===== config.mk =====
export PLATFORM = ihp-sg13g2
export DESIGN_NAME = tuser_pkt_align
export DESIGN_NICKNAME = d
export VERILOG_FILES = /design/src/rtl/p4_wrapper_pkg.sv /design/src/rtl/meta_fifo.sv /design/src/rtl/tuser_pkt_align.sv
export SDC_FILE = /design/constraint.sdc
export NUM_CORES = 2
export LEC_CHECK = 0
export BUFFER_PORTS_ARGS = -buffer_cell sg13g2_buf_4
export CAP_MARGIN = 5
export CORE_MARGIN = 25
export CORE_UTILIZATION = 49
export CTS_BUF_LIST = sg13g2_buf_16
export DETAILED_ROUTE_END_ITERATION = 7
export PLACE_DENSITY_LB_ADDON = 0.15
export SETUP_SLACK_MARGIN = 0.1
export SLEW_MARGIN = 5
export SYNTH_ARGS = -nofsm -noshare
export SYNTH_HDL_FRONTEND = slang
export SYNTH_SLANG_ARGS = --single-unit

===== constraint.sdc =====
create_clock -name axis_aclk -period 2 [get_ports axis_aclk]
set_input_delay 0.1 -clock axis_aclk [delete_from_list [all_inputs] [get_ports axis_aclk]]
set_output_delay 0.1 -clock axis_aclk [all_outputs]
set_load 0.005 [all_outputs]

===== src/rtl/p4_wrapper_pkg.sv =====
// Shared defaults and helpers for the P4 wrapper blocks.
// Holds parameter defaults and a constant clog2.
package p4_wrapper_pkg;

  localparam int TUSER_WIDTH_DEF = 128;
  localparam int DEPTH_DEF       = 16;
  localparam int CNT_WIDTH_DEF   = 32;

  function automatic int clog2(input int v);
    int r;
    r = 0;
    while ((1 << r) < v) r++;
    return r;
  endfunction

endpackage


===== src/rtl/meta_fifo.sv =====
// First-word-fall-through metadata FIFO.
// Caller qualifies push/pop; head shows combinationally.
module meta_fifo
  import p4_wrapper_pkg::*;
#(
  parameter int W     = TUSER_WIDTH_DEF,
  parameter int DEPTH = DEPTH_DEF
) (
  input  logic                        clk_i,
  input  logic                        rst_i,
  input  logic                        push_i,
  input  logic                        pop_i,
  input  logic [W-1:0]                wdata_i,
  output logic [W-1:0]                rdata_o,
  output logic                        full_o,
  output logic                        empty_o,
  output logic [clog2(DEPTH+1)-1:0]   level_o
);

  localparam int PW = clog2(DEPTH);
  localparam int LW = clog2(DEPTH + 1);

  logic [W-1:0]  mem_q [DEPTH];
  logic [PW-1:0] wptr_q;
  logic [PW-1:0] rptr_q;
  logic [LW-1:0] level_q;
  logic [LW-1:0] level_d;

  // Occupancy follows the net of accepted push and pop
  always_comb begin
    level_d = level_q;
    unique case ({push_i, pop_i})
      2'b10:   level_d = level_q + LW'(1);
      2'b01:   level_d = level_q - LW'(1);
      default: level_d = level_q;
    endcase
  end

  // Storage is plain RAM, deliberately left out of reset
  always_ff @(posedge clk_i) begin
    if (push_i) mem_q[wptr_q] <= wdata_i;
  end

  // Pointers wrap naturally at the power-of-two depth
  always_ff @(posedge clk_i or posedge rst_i) begin
    if (rst_i) begin
      wptr_q  <= '0;
      rptr_q  <= '0;
      level_q <= '0;
    end else begin
      if (push_i) wptr_q <= wptr_q + PW'(1);
      if (pop_i)  rptr_q <= rptr_q + PW'(1);
      level_q <= level_d;
    end
  end

  assign rdata_o = mem_q[rptr_q];
  assign full_o  = (level_q == LW'(DEPTH));
  assign empty_o = (level_q == '0);
  assign level_o = level_q;

endmodule


===== src/rtl/tuser_pkt_align.sv =====
// Aligns per-packet TUSER from the input side to the output side.
// Tracks SOP on both taps, drives holds, counters and error flags.
module tuser_pkt_align
  import p4_wrapper_pkg::*;
#(
  parameter int TUSER_WIDTH   = TUSER_WIDTH_DEF,
  parameter int DEPTH         = DEPTH_DEF,
  parameter int CNT_WIDTH     = CNT_WIDTH_DEF,
  parameter int HOLD_ON_EMPTY = 1
) (
  input  logic                      axis_aclk,
  input  logic                      axis_rst,
  input  logic                      in_tvalid,
  input  logic                      in_tready,
  input  logic                      in_tlast,
  input  logic [TUSER_WIDTH-1:0]    in_tuser,
  output logic                      in_hold,
  input  logic                      out_tvalid,
  input  logic                      out_tready,
  input  logic                      out_tlast,
  output logic [TUSER_WIDTH-1:0]    out_tuser,
  output logic                      out_hold,
  output logic [clog2(DEPTH+1)-1:0] level,
  output logic [CNT_WIDTH-1:0]      pkt_in_cnt,
  output logic [CNT_WIDTH-1:0]      pkt_out_cnt,
  output logic                      err_overflow,
  output logic                      err_underflow
);

  logic                   in_sop_q;
  logic                   out_sop_q;
  logic                   skip_q;
  logic [CNT_WIDTH-1:0]   in_cnt_q;
  logic [CNT_WIDTH-1:0]   out_cnt_q;
  logic                   ovf_q;
  logic                   udf_q;

  logic                   in_hs;
  logic                   out_hs;
  logic                   push_req;
  logic                   push;
  logic                   pop;
  logic                   ovf_ev;
  logic                   udf_ev;
  logic                   cur_skip;
  logic                   full;
  logic                   empty;
  logic [TUSER_WIDTH-1:0] head;

  assign in_hs    = in_tvalid & in_tready;
  assign out_hs   = out_tvalid & out_tready;
  assign push_req = in_hs & in_sop_q;
  // A pop in the same cycle frees the slot, so full is not an overflow then
  assign push     = push_req & (~full | pop);
  assign ovf_ev   = push_req & full & ~pop;
  // A packet that started on an empty FIFO owns no entry
  assign cur_skip = out_sop_q ? empty : skip_q;
  assign pop      = out_hs & out_tlast & ~empty & ~cur_skip;
  assign udf_ev   = out_hs & out_sop_q & empty;

  meta_fifo #(
    .W     (TUSER_WIDTH),
    .DEPTH (DEPTH)
  ) u_fifo (
    .clk_i   (axis_aclk),
    .rst_i   (axis_rst),
    .push_i  (push),
    .pop_i   (pop),
    .wdata_i (in_tuser),
    .rdata_o (head),
    .full_o  (full),
    .empty_o (empty),
    .level_o (level)
  );

  // SOP tracking, skip marker, counters and sticky error flags
  always_ff @(posedge axis_aclk or posedge axis_rst) begin
    if (axis_rst) begin
      in_sop_q  <= 1'b1;
      out_sop_q <= 1'b1;
      skip_q    <= 1'b0;
      in_cnt_q  <= '0;
      out_cnt_q <= '0;
      ovf_q     <= 1'b0;
      udf_q     <= 1'b0;
    end else begin
      if (in_hs)  in_sop_q  <= in_tlast;
      if (out_hs) out_sop_q <= out_tlast;
      if (out_hs && out_sop_q) skip_q <= empty;
      if (push)   in_cnt_q  <= in_cnt_q + CNT_WIDTH'(1);
      if (pop)    out_cnt_q <= out_cnt_q + CNT_WIDTH'(1);
      if (ovf_ev) ovf_q     <= 1'b1;
      if (udf_ev) udf_q     <= 1'b1;
    end
  end

  assign in_hold       = full & in_sop_q;
  assign out_hold      = (HOLD_ON_EMPTY != 0) & empty & out_sop_q;
  assign out_tuser     = empty ? '0 : head;
  assign pkt_in_cnt    = in_cnt_q;
  assign pkt_out_cnt   = out_cnt_q;
  assign err_overflow  = ovf_q;
  assign err_underflow = udf_q;

endmodule


===== ihp-sg13g2_excerpts/config.mk =====
# Some lines of ihp-sg13g2/config.mk
# A value set with ?= is a default, which the design's own settings replace.
export DONT_USE_CELLS += \
sg13g2_lgcp_1 \
sg13g2_sighold \
sg13g2_slgcp_1 \
sg13g2_dfrbp_2
export IO_PLACER_V ?= Metal2
export IO_PLACER_H ?= Metal3
export CORE_MARGIN ?= 17.5
export PLACE_DENSITY ?= 0.65
export MIN_ROUTING_LAYER    ?= Metal2
export MAX_ROUTING_LAYER    ?= Metal5

===== ihp-sg13g2_excerpts/tech.lef =====
# Some lines of ihp-sg13g2/lef/sg13g2_tech.lef
LAYER Metal1
  TYPE ROUTING ;
  DIRECTION HORIZONTAL ;
  PITCH 0.42 ;
  WIDTH 0.16 ;
END Metal1
LAYER Metal2
  TYPE ROUTING ;
  DIRECTION VERTICAL ;
  PITCH 0.48 ;
  WIDTH 0.20 ;
END Metal2
LAYER Metal3
  TYPE ROUTING ;
  DIRECTION HORIZONTAL ;
  PITCH 0.42 ;
  WIDTH 0.20 ;
END Metal3
LAYER Metal4
  TYPE ROUTING ;
  DIRECTION VERTICAL ;
  PITCH 0.48 ;
  WIDTH 0.20 ;
END Metal4
LAYER Metal5
  TYPE ROUTING ;
  DIRECTION HORIZONTAL ;
  PITCH 0.42 ;
  WIDTH 0.20 ;
END Metal5
# Some lines of ihp-sg13g2/lef/sg13g2_stdcell.lef
SITE CoreSite
  CLASS CORE ;
  SIZE 0.48 BY 3.78 ;
END CoreSite

===== ihp-sg13g2_excerpts/setRC.tcl =====
# Some lines of ihp-sg13g2/setRC.tcl
# kohm/um and pF/um, for estimates until the routed wires are extracted.
set_layer_rc -layer Metal2 -resistance 2.53519E-03 -capacitance 1.69121E-04
set_layer_rc -layer Metal3 -resistance 1.54329E-03 -capacitance 1.82832E-04
set_layer_rc -layer Metal4 -resistance 6.31424E-04 -capacitance 1.66454E-04
set_layer_rc -layer Metal5 -resistance 6.84051E-04 -capacitance 8.57431E-05
set_wire_rc -signal -resistance 2.07259E-03 -capacitance 1.73072E-04
set_wire_rc -clock -resistance 2.48603E-03 -capacitance 1.44812E-04

===== ihp-sg13g2_excerpts/cells.lib =====
/* Excerpt of the cell library that the flow read, with its values unchanged. It holds, for a
   selection of cell families, the type with the most total area after synthesis. Some cells of the
   worst setup path after synthesis are included. Delay tables are given for some arcs of that path,
   cut to the rows and columns near its slews and loads. Of an arc's conditions, only those that set
   its delay on the path are kept. Everything else is left out. */
/* ihp-sg13g2/lib/sg13g2_stdcell_typ_1p20V_25C.lib */
library (sg13g2_stdcell_typ_1p20V_25C) {
  delay_model : table_lookup;
  capacitive_load_unit (1,pf);
  leakage_power_unit : "1pW";
  time_unit : "1ns";
  voltage_unit : "1V";
  input_threshold_pct_fall : 50;
  input_threshold_pct_rise : 50;
  nom_temperature : 25;
  nom_voltage : 1.2;
  output_threshold_pct_fall : 50;
  output_threshold_pct_rise : 50;
  slew_lower_threshold_pct_fall : 20;
  slew_lower_threshold_pct_rise : 20;
  slew_upper_threshold_pct_fall : 80;
  slew_upper_threshold_pct_rise : 80;
  operating_conditions (sg13g2_stdcell_typ_1p20V_25C) {
    process : 1;
    temperature : 25;
    voltage : 1.2;
  }
  lu_table_template (TIMING_DELAY_7x7ds1) {
    variable_1 : input_net_transition;
    variable_2 : total_output_net_capacitance;
  }
  cell (sg13g2_a21oi_2) {
    area : 14.5152;
    pin (Y) {
      direction : "output";
      function : "!((A1*A2)+B1)";
      timing () {
        related_pin : "A2";
        timing_sense : negative_unate;
        timing_type : combinational;
        cell_fall (TIMING_DELAY_7x7ds1) {
          index_1 ("0.0186, 0.0966");
          index_2 ("0.001, 0.0468, 0.078");
          values ( \
            "0.0407251, 0.137925, 0.202065", \
            "0.0687005, 0.175312, 0.239961" \
          );
        }
      }
    }
    pin (A1) {
      direction : "input";
      capacitance : 0.00581304;
    }
    pin (A2) {
      direction : "input";
      capacitance : 0.00608028;
    }
    pin (B1) {
      direction : "input";
      capacitance : 0.00564011;
    }
  }
  cell (sg13g2_a221oi_1) {
    area : 14.5152;
    cell_leakage_power : 157.856;
    pin (Y) {
      direction : "output";
      function : "!((A1*A2)+(B1*B2)+C1)";
    }
    pin (A1) {
      direction : "input";
      capacitance : 0.00296655;
    }
    pin (A2) {
      direction : "input";
      capacitance : 0.00300247;
    }
    pin (B1) {
      direction : "input";
      capacitance : 0.00292453;
    }
    pin (B2) {
      direction : "input";
      capacitance : 0.00302059;
    }
    pin (C1) {
      direction : "input";
      capacitance : 0.0028559;
    }
  }
  cell (sg13g2_and2_1) {
    area : 9.072;
    pin (X) {
      direction : "output";
      function : "(A*B)";
      timing () {
        related_pin : "B";
        timing_sense : positive_unate;
        timing_type : combinational;
        cell_rise (TIMING_DELAY_7x7ds1) {
          index_1 ("0.0186, 0.0966, 0.174");
          index_2 ("0.001, 0.0234");
          values ( \
            "0.0708644, 0.139707", \
            "0.101782, 0.171414", \
            "0.12286, 0.19369" \
          );
        }
      }
    }
    pin (A) {
      direction : "input";
      capacitance : 0.00254256;
    }
    pin (B) {
      direction : "input";
      capacitance : 0.00253612;
    }
  }
  cell (sg13g2_buf_16) {
    area : 45.36;
    cell_leakage_power : 1385.39;
    pin (X) {
      direction : "output";
      function : "A";
    }
    pin (A) {
      direction : "input";
      capacitance : 0.0170499;
    }
  }
  cell (sg13g2_buf_4) {
    area : 14.5152;
    pin (X) {
      direction : "output";
      function : "A";
      timing () {
        related_pin : "A";
        timing_sense : positive_unate;
        timing_type : combinational;
        cell_fall (TIMING_DELAY_7x7ds1) {
          index_1 ("0.0186, 0.0966");
          index_2 ("0.001, 0.0936");
          values ( \
            "0.0624446, 0.126646", \
            "0.0998451, 0.165055" \
          );
        }
      }
    }
    pin (A) {
      direction : "input";
      capacitance : 0.00370215;
    }
  }
  cell (sg13g2_dfrbpq_1) {
    area : 48.9888;
    cell_leakage_power : 510.516;
    pin (Q) {
      direction : "output";
      function : "IQ";
      timing () {
        related_pin : "CLK";
        timing_sense : non_unate;
        timing_type : rising_edge;
        cell_fall (TIMING_DELAY_7x7ds1) {
          index_1 ("0.0186, 0.0966");
          index_2 ("0.001, 0.0234");
          values ( \
            "0.154285, 0.209118", \
            "0.191894, 0.246853" \
          );
        }
      }
    }
    pin (CLK) {
      direction : "input";
      capacitance : 0.00276968;
    }
    pin (D) {
      direction : "input";
      capacitance : 0.00141962;
    }
    pin (RESET_B) {
      direction : "input";
      capacitance : 0.00508666;
    }
    ff (IQ,IQN) {
      clear : "RESET_B'";
      clocked_on : "CLK";
      next_state : "D";
    }
  }
  cell (sg13g2_mux2_1) {
    area : 18.144;
    cell_leakage_power : 246.339;
    pin (X) {
      direction : "output";
      function : "(!S*A0)+(S*A1)";
      timing () {
        related_pin : "S";
        timing_sense : negative_unate;
        timing_type : combinational;
        when : "(A0 * !A1)";
        cell_fall (TIMING_DELAY_7x7ds1) {
          index_1 ("0.0186, 0.0966");
          index_2 ("0.001, 0.0234");
          values ( \
            "0.138607, 0.204684", \
            "0.171992, 0.237997" \
          );
        }
      }
    }
    pin (A0) {
      direction : "input";
      capacitance : 0.00278055;
    }
    pin (A1) {
      direction : "input";
      capacitance : 0.00288461;
    }
    pin (S) {
      direction : "input";
      capacitance : 0.00505031;
    }
  }
  cell (sg13g2_nor4_2) {
    area : 21.7728;
    pin (Y) {
      direction : "output";
      function : "!(A+B+C+D)";
      timing () {
        related_pin : "A";
        timing_sense : negative_unate;
        timing_type : combinational;
        cell_rise (TIMING_DELAY_7x7ds1) {
          index_1 ("0.0186, 0.0966");
          index_2 ("0.001, 0.0468, 0.078");
          values ( \
            "0.111204, 0.386114, 0.570494", \
            "0.13666, 0.41212, 0.597162" \
          );
        }
      }
    }
    pin (A) {
      direction : "input";
      capacitance : 0.00575888;
    }
    pin (B) {
      direction : "input";
      capacitance : 0.00571716;
    }
    pin (C) {
      direction : "input";
      capacitance : 0.00567206;
    }
    pin (D) {
      direction : "input";
      capacitance : 0.00553397;
    }
  }
  cell (sg13g2_xnor2_1) {
    area : 14.5152;
    cell_leakage_power : 194.767;
    pin (Y) {
      direction : "output";
      function : "!(A^B)";
    }
    pin (A) {
      direction : "input";
      capacitance : 0.00562179;
    }
    pin (B) {
      direction : "input";
      capacitance : 0.00508831;
    }
  }
}

The excerpt's cells in the synthesized netlist
{ "synth_cell_usage": {"columns": ["lib_cell", "count", "area_um2"], "rows": [
  ["dfrbpq_1", 2130, 104346.1],
  ["mux2_1", 2115, 38374.6],
  ["buf_16", 112, 5080.3],
  ["a221oi_1", 67, 972.5],
  ["xnor2_1", 57, 827.4],
  ["buf_4", 46, 667.7],
  ["and2_1", 70, 635.0],
  ["nor4_2", 3, 65.3],
  ["a21oi_2", 2, 29.0],
  ["types not in the excerpt (29)", 1566, 31686.6],
  ["all cells", 6168, 182684.6]
]} }

Worst setup path after synthesis, arc by arc
No wires, ideal clock.
{ "synth_path_start": {"kind": "register to register", "launch_clk_at_ns": 0.0000} }
{ "synth_path_arcs": {"columns": ["lib_cell", "pins", "edge_in_out", "input_transition_ns", "load_pF", "cell_delay_ns", "t_out_ns"], "rows": [
  ["dfrbpq_1", "CLK->Q", "rise->fall", 0.0000, 0.0134, 0.1757, 0.1757],
  ["buf_8", "A->X", "fall->fall", 0.0501, 0.0261, 0.0869, 0.2626],
  ["nor4_2", "A->Y", "fall->rise", 0.0264, 0.0087, 0.1600, 0.4227],
  ["buf_8", "A->X", "rise->rise", 0.1379, 0.0266, 0.1171, 0.5398],
  ["and2_1", "B->X", "rise->rise", 0.0322, 0.0087, 0.1000, 0.6398],
  ["buf_8", "A->X", "rise->rise", 0.0494, 0.0178, 0.0774, 0.7172],
  ["a21oi_2", "A2->Y", "rise->fall", 0.0239, 0.0036, 0.0481, 0.7653],
  ["buf_4", "A->X", "fall->fall", 0.0343, 0.0279, 0.0887, 0.8540],
  ["buf_16", "A->X", "fall->fall", 0.0364, 0.0280, 0.0764, 0.9304],
  ["nand3_1", "A->Y", "fall->rise", 0.0218, 0.0087, 0.0488, 0.9792],
  ["buf_8", "A->X", "rise->rise", 0.0583, 0.0608, 0.0987, 1.0779],
  ["buf_16", "A->X", "rise->rise", 0.0447, 0.1214, 0.0926, 1.1704],
  ["buf_16", "A->X", "rise->rise", 0.0447, 0.0510, 0.0785, 1.2489],
  ["mux2_1", "S->X", "rise->fall", 0.0277, 0.0014, 0.1438, 1.3927]
]} }
{ "synth_capture": {"t_arrival_ns": 1.3927, "required_time_ns": 1.8780, "slack_ns": 0.4853} }

==> results.yml <==
die:
  ioPinCount: 337
  nWellTaps: 0
  placementRows: 161
  initial_core_util_pct: 49.2
  fp.coreArea_um2: 371000
  fp.dieW_um: 661
  die_area_um2: 436000
  die_h_um: 661
synthesis:
  syn_area_per_cell_um2: 29.6
  synthMuxAreaShare_pct: 33.0
  synth_flop_cell: "dfrbpq_1"
  synth_simple_gate_area_share_pct: 1.76
  synth_top_area_cell: "dfrbpq_1"
  synth_compound_area_share_pct: 0.948
  synth_top_area_share_pct: 57.1
  synth_comb_area_leader: "multiplexers"
  synth_area_um2: 183000
  yosys-top-cells-area: "dfrbpq_1 (57%), mux2_1 (21%), mux4_1 (12%)"
  synth_cell_types: 38
  syn_inst: 6168
  ys_seq_area_share_pct: 57.1
  synth_warnings: 1
  ys_ff_latch: 2130
  synth_xor_area_share_pct: 0.604
clock_tree:
  clk_pin_slew_ns: 0.02
  clock_latency_ns: 0.47
  root_buffer: "buf_16"
  cts_made_buffers: 348
  htreeDepth: 6
  tritoncts: "done"
  cts_sinks: 2130
  clockBufferDepth: 4
global_routing:
  grt_max_degree: 17
  grt_pass1_vias: 63100
  grt_pass1_wl_um: 513000
  grt_use_total_pct: 10.1
  antenna_found_initial: 4
  grt.overflow.total: 0
detailed_routing:
  drc: 0
  vias_per_cell: 5.88
  wire_per_inst_um: 36.9
  firstDrtPassIters: 5
  wl_um: 351000
  drt-metal2-wl_um: 185000
  drt_iter0_markers: 2029
  detail-route-antenna-nets: 0
  wl_metal4_um: 1580
  num_vias: 55900
  wl_metal3_um: 165000
layout:
  drive_above_1_share_pct: 16.1
  final_util_pct: 61.6
  nets: 9615
  syn_to_final_growth_pct: 25.2
worst_setup_path:
  critical_path_buf_inv_count: 6
  r2r_cells: 13
  critical_path_required_ns: 1.90
  startpoint_type: "register"
  crit_chain: "buf_4 -> buf_16 -> buf_16 -> buf_16 -> buf_16 -> mux4_1 -> nor2b_2 -> a21oi_1 -> a221oi_1 -> buf_4"
  crit_top_cell: "buf_16"
  slowest_stage: "a221oi_1"
  endpoint_kind: "primary output"
  cp.depth: 10
  cp_max_fo: 8
  crit_arrival_ns: 1.97
  critPathTopFamily: "buffers and inverters"
  path_class: "reg -> out"
  max_stage_delay_ns: 0.32
sta:
  hold_viol_final: 0
  drv_fanout: 1
  post-route-period-util_pct: 104
  fin_crit_ns: 2.07
  worst_pin_slew_ns: 0.443
  setup_viol: 8
  drv_slew: 0
  fin_skew_ns: 0.0165
  rsz0062_at_grt: "true"
  whs_ns: 0.209
  timing.final.ws_setup_ns: -0.0729
  max_freq_mhz: 482
  maxSlewHeadroom_pct: 82.3
power_and_ir_drop:
  vdd_drop_max_mv: 15.4
  total_power_mw: 178
  p_per_area_nw_per_um2: 779
  leakagePower_nw: 10900
flow_run:
  cap_violations: 0
min_path:
  min_delay_path_depth: 7
  hp-class: "in -> reg"
placement:
  portBuffers: 336
  gp_congestion: 0.500
  dp_hpwl_um: 262000
outcome:
  status: "finished, violations left"
  violations: "max-fanout violations, negative setup slack"
[worst paths after layout]
check | from | to | slack [ns]
min | out_tready | u_fifo.level_o[0] | 0.21
max reg2reg | u_fifo.level_o[3] | u_fifo.mem_q[10][117] | 0.17
min reg2reg | pkt_in_cnt[31] | pkt_in_cnt[31] | 0.29
min in group asynchronous | axis_rst | pkt_out_cnt[22] | 0.50
max | u_fifo.rptr_q[0] | out_tuser[88] | -0.07
max in group asynchronous | axis_rst | u_fifo.wptr_q[2] | 1.09
[through the flow]
| step | std cells | area, µm² | setup slack, ns | TNS [ns] |
|---|---|---|---|---|
| global route | 9511 | 229000 | -0.329 | -24.93 |
| detailed placement | 8894 | 203000 | -0.100 | -5.80 |
| finish | 9512 | 229000 | -0.0729 | -0.304 |
| global placement | 8894 | 203000 | -0.149 | -10.83 |
| floorplan | 8215 | 198000 | 0.271 | 0 |
| CTS | 9444 | 226000 | -0.276 | -16.42 |
[logic make-up after synthesis]
group | Yosys count
buffers and inverters | 767
muxes | 2689
AOI/OAI and AO/OA | 148
xor gates and xnor gates | 76
and+or+nand+nor | 357
other | 1
DFF | 2130
[synthesized netlist by cell type (3+ instances only)]
| master | count |
|---|---|
| dfrbpq_1 | 2130 |
| mux2_1 | 2115 |
| mux4_1 | 574 |
| buf_1 | 378 |
| buf_2 | 117 |
| buf_16 | 112 |
| buf_8 | 102 |
| nor2_1 | 83 |
| and2_1 | 70 |
| nor2b_1 | 69 |
| a21oi_1 | 67 |
| a221oi_1 | 67 |
| xnor2_1 | 57 |
| buf_4 | 46 |
| nand2_1 | 32 |
| nand4_1 | 30 |
| nand3_1 | 24 |
| xor2_1 | 19 |
| nor3_1 | 14 |
| inv_1 | 11 |
| nor4_1 | 10 |
| o21ai_1 | 7 |
| and4_1 | 4 |
| nor3_2 | 4 |
| a21o_1 | 3 |
| nand2b_1 | 3 |
| nor4_2 | 3 |
[report_power, final]
part           switching (mW)  internal (mW)
Combinational            17.0           33.1
Sequential               5.89           80.8
Clock                    13.5           27.8
Total                    36.4            142
[cell usage in the layout, fill, tap and decap left out, drive strengths merged]
| cell type | n |
|---|---|
| and3 | 4 |
| a221oi | 67 |
| nand4 | 30 |
| and2 | 70 |
| buf | 1913 |
| and4 | 4 |
| inv | 12 |
| xnor2 | 57 |
| dlygate4sd3 | 138 |
| mux2 | 2115 |
| nor4 | 13 |
| xor2 | 19 |
| dfrbpq | 2130 |
| mux4 | 574 |
| nor3 | 18 |
| nor2b | 69 |
| nand2b | 3 |
| nand3 | 24 |
| o21ai | 7 |
| or4 | 2 |
| tiehi | 2048 |
| nand2 | 33 |
| a22oi | 2 |
| antennanp | 1 |
| a21o | 3 |
| nand3b | 1 |
| or2 | 2 |
| nor2 | 84 |
| a21oi | 69 |
[sequential cells by signal, indices dropped and copies added, names as in the netlist]
signal / count
out_sop_q: 1
err_underflow: 1
pkt_in_cnt: 32
in_sop_q: 1
u_fifo.rptr_q: 4
u_fifo.wptr_q: 4
pkt_out_cnt: 32
u_fifo.level_o: 5
u_fifo.mem_q: 2048
skip_q: 1
err_overflow: 1
[cell type report]
| class | instances | area (µm²) |
|---|---|---|
| multi-input cells | 3270 | 66800 |
| tie cells | 2048 | 14900 |
| repair buffers | 1669 | 25300 |
| flip-flops and latches | 2130 | 104000 |
| fillers | 16700 | 143000 |
| inverters | 12 | 67.1 |
| clock buffers | 382 | 17300 |
| diodes | 1 | 5.44 |
[what timing repair did]
item,4_1_cts,5_1_grt
hold buffers,138,0
setup endpoints to repair,462,1289
pin swaps,33,63
setup buffers,30,68
hold endpoints to repair,1407,0
gates resized for setup,414,283
[worst reg2reg max path, stage delays in order, from the launching register on]
cell      delay [ns]
dfrbpq_2        0.19
nor4_2          0.04
buf_2           0.08
buf_2           0.08
buf_8           0.07
nand2_2         0.04
o21ai_1         0.10
buf_8           0.12
buf_1           0.08
nor3_2          0.27
buf_8           0.19
buf_8           0.11
buf_1           0.15
mux2_1          0.19
[routing by layer]
| metal | GRT usage [%] | part of all wire [%] |
|---|---|---|
| Metal5 | 0 | 0 |
| Metal4 | 0 | 0.45 |
| Metal3 | 17.6 | 47 |
| Metal2 | 23.3 | 53 |
(Power assumes the default switching activity.)
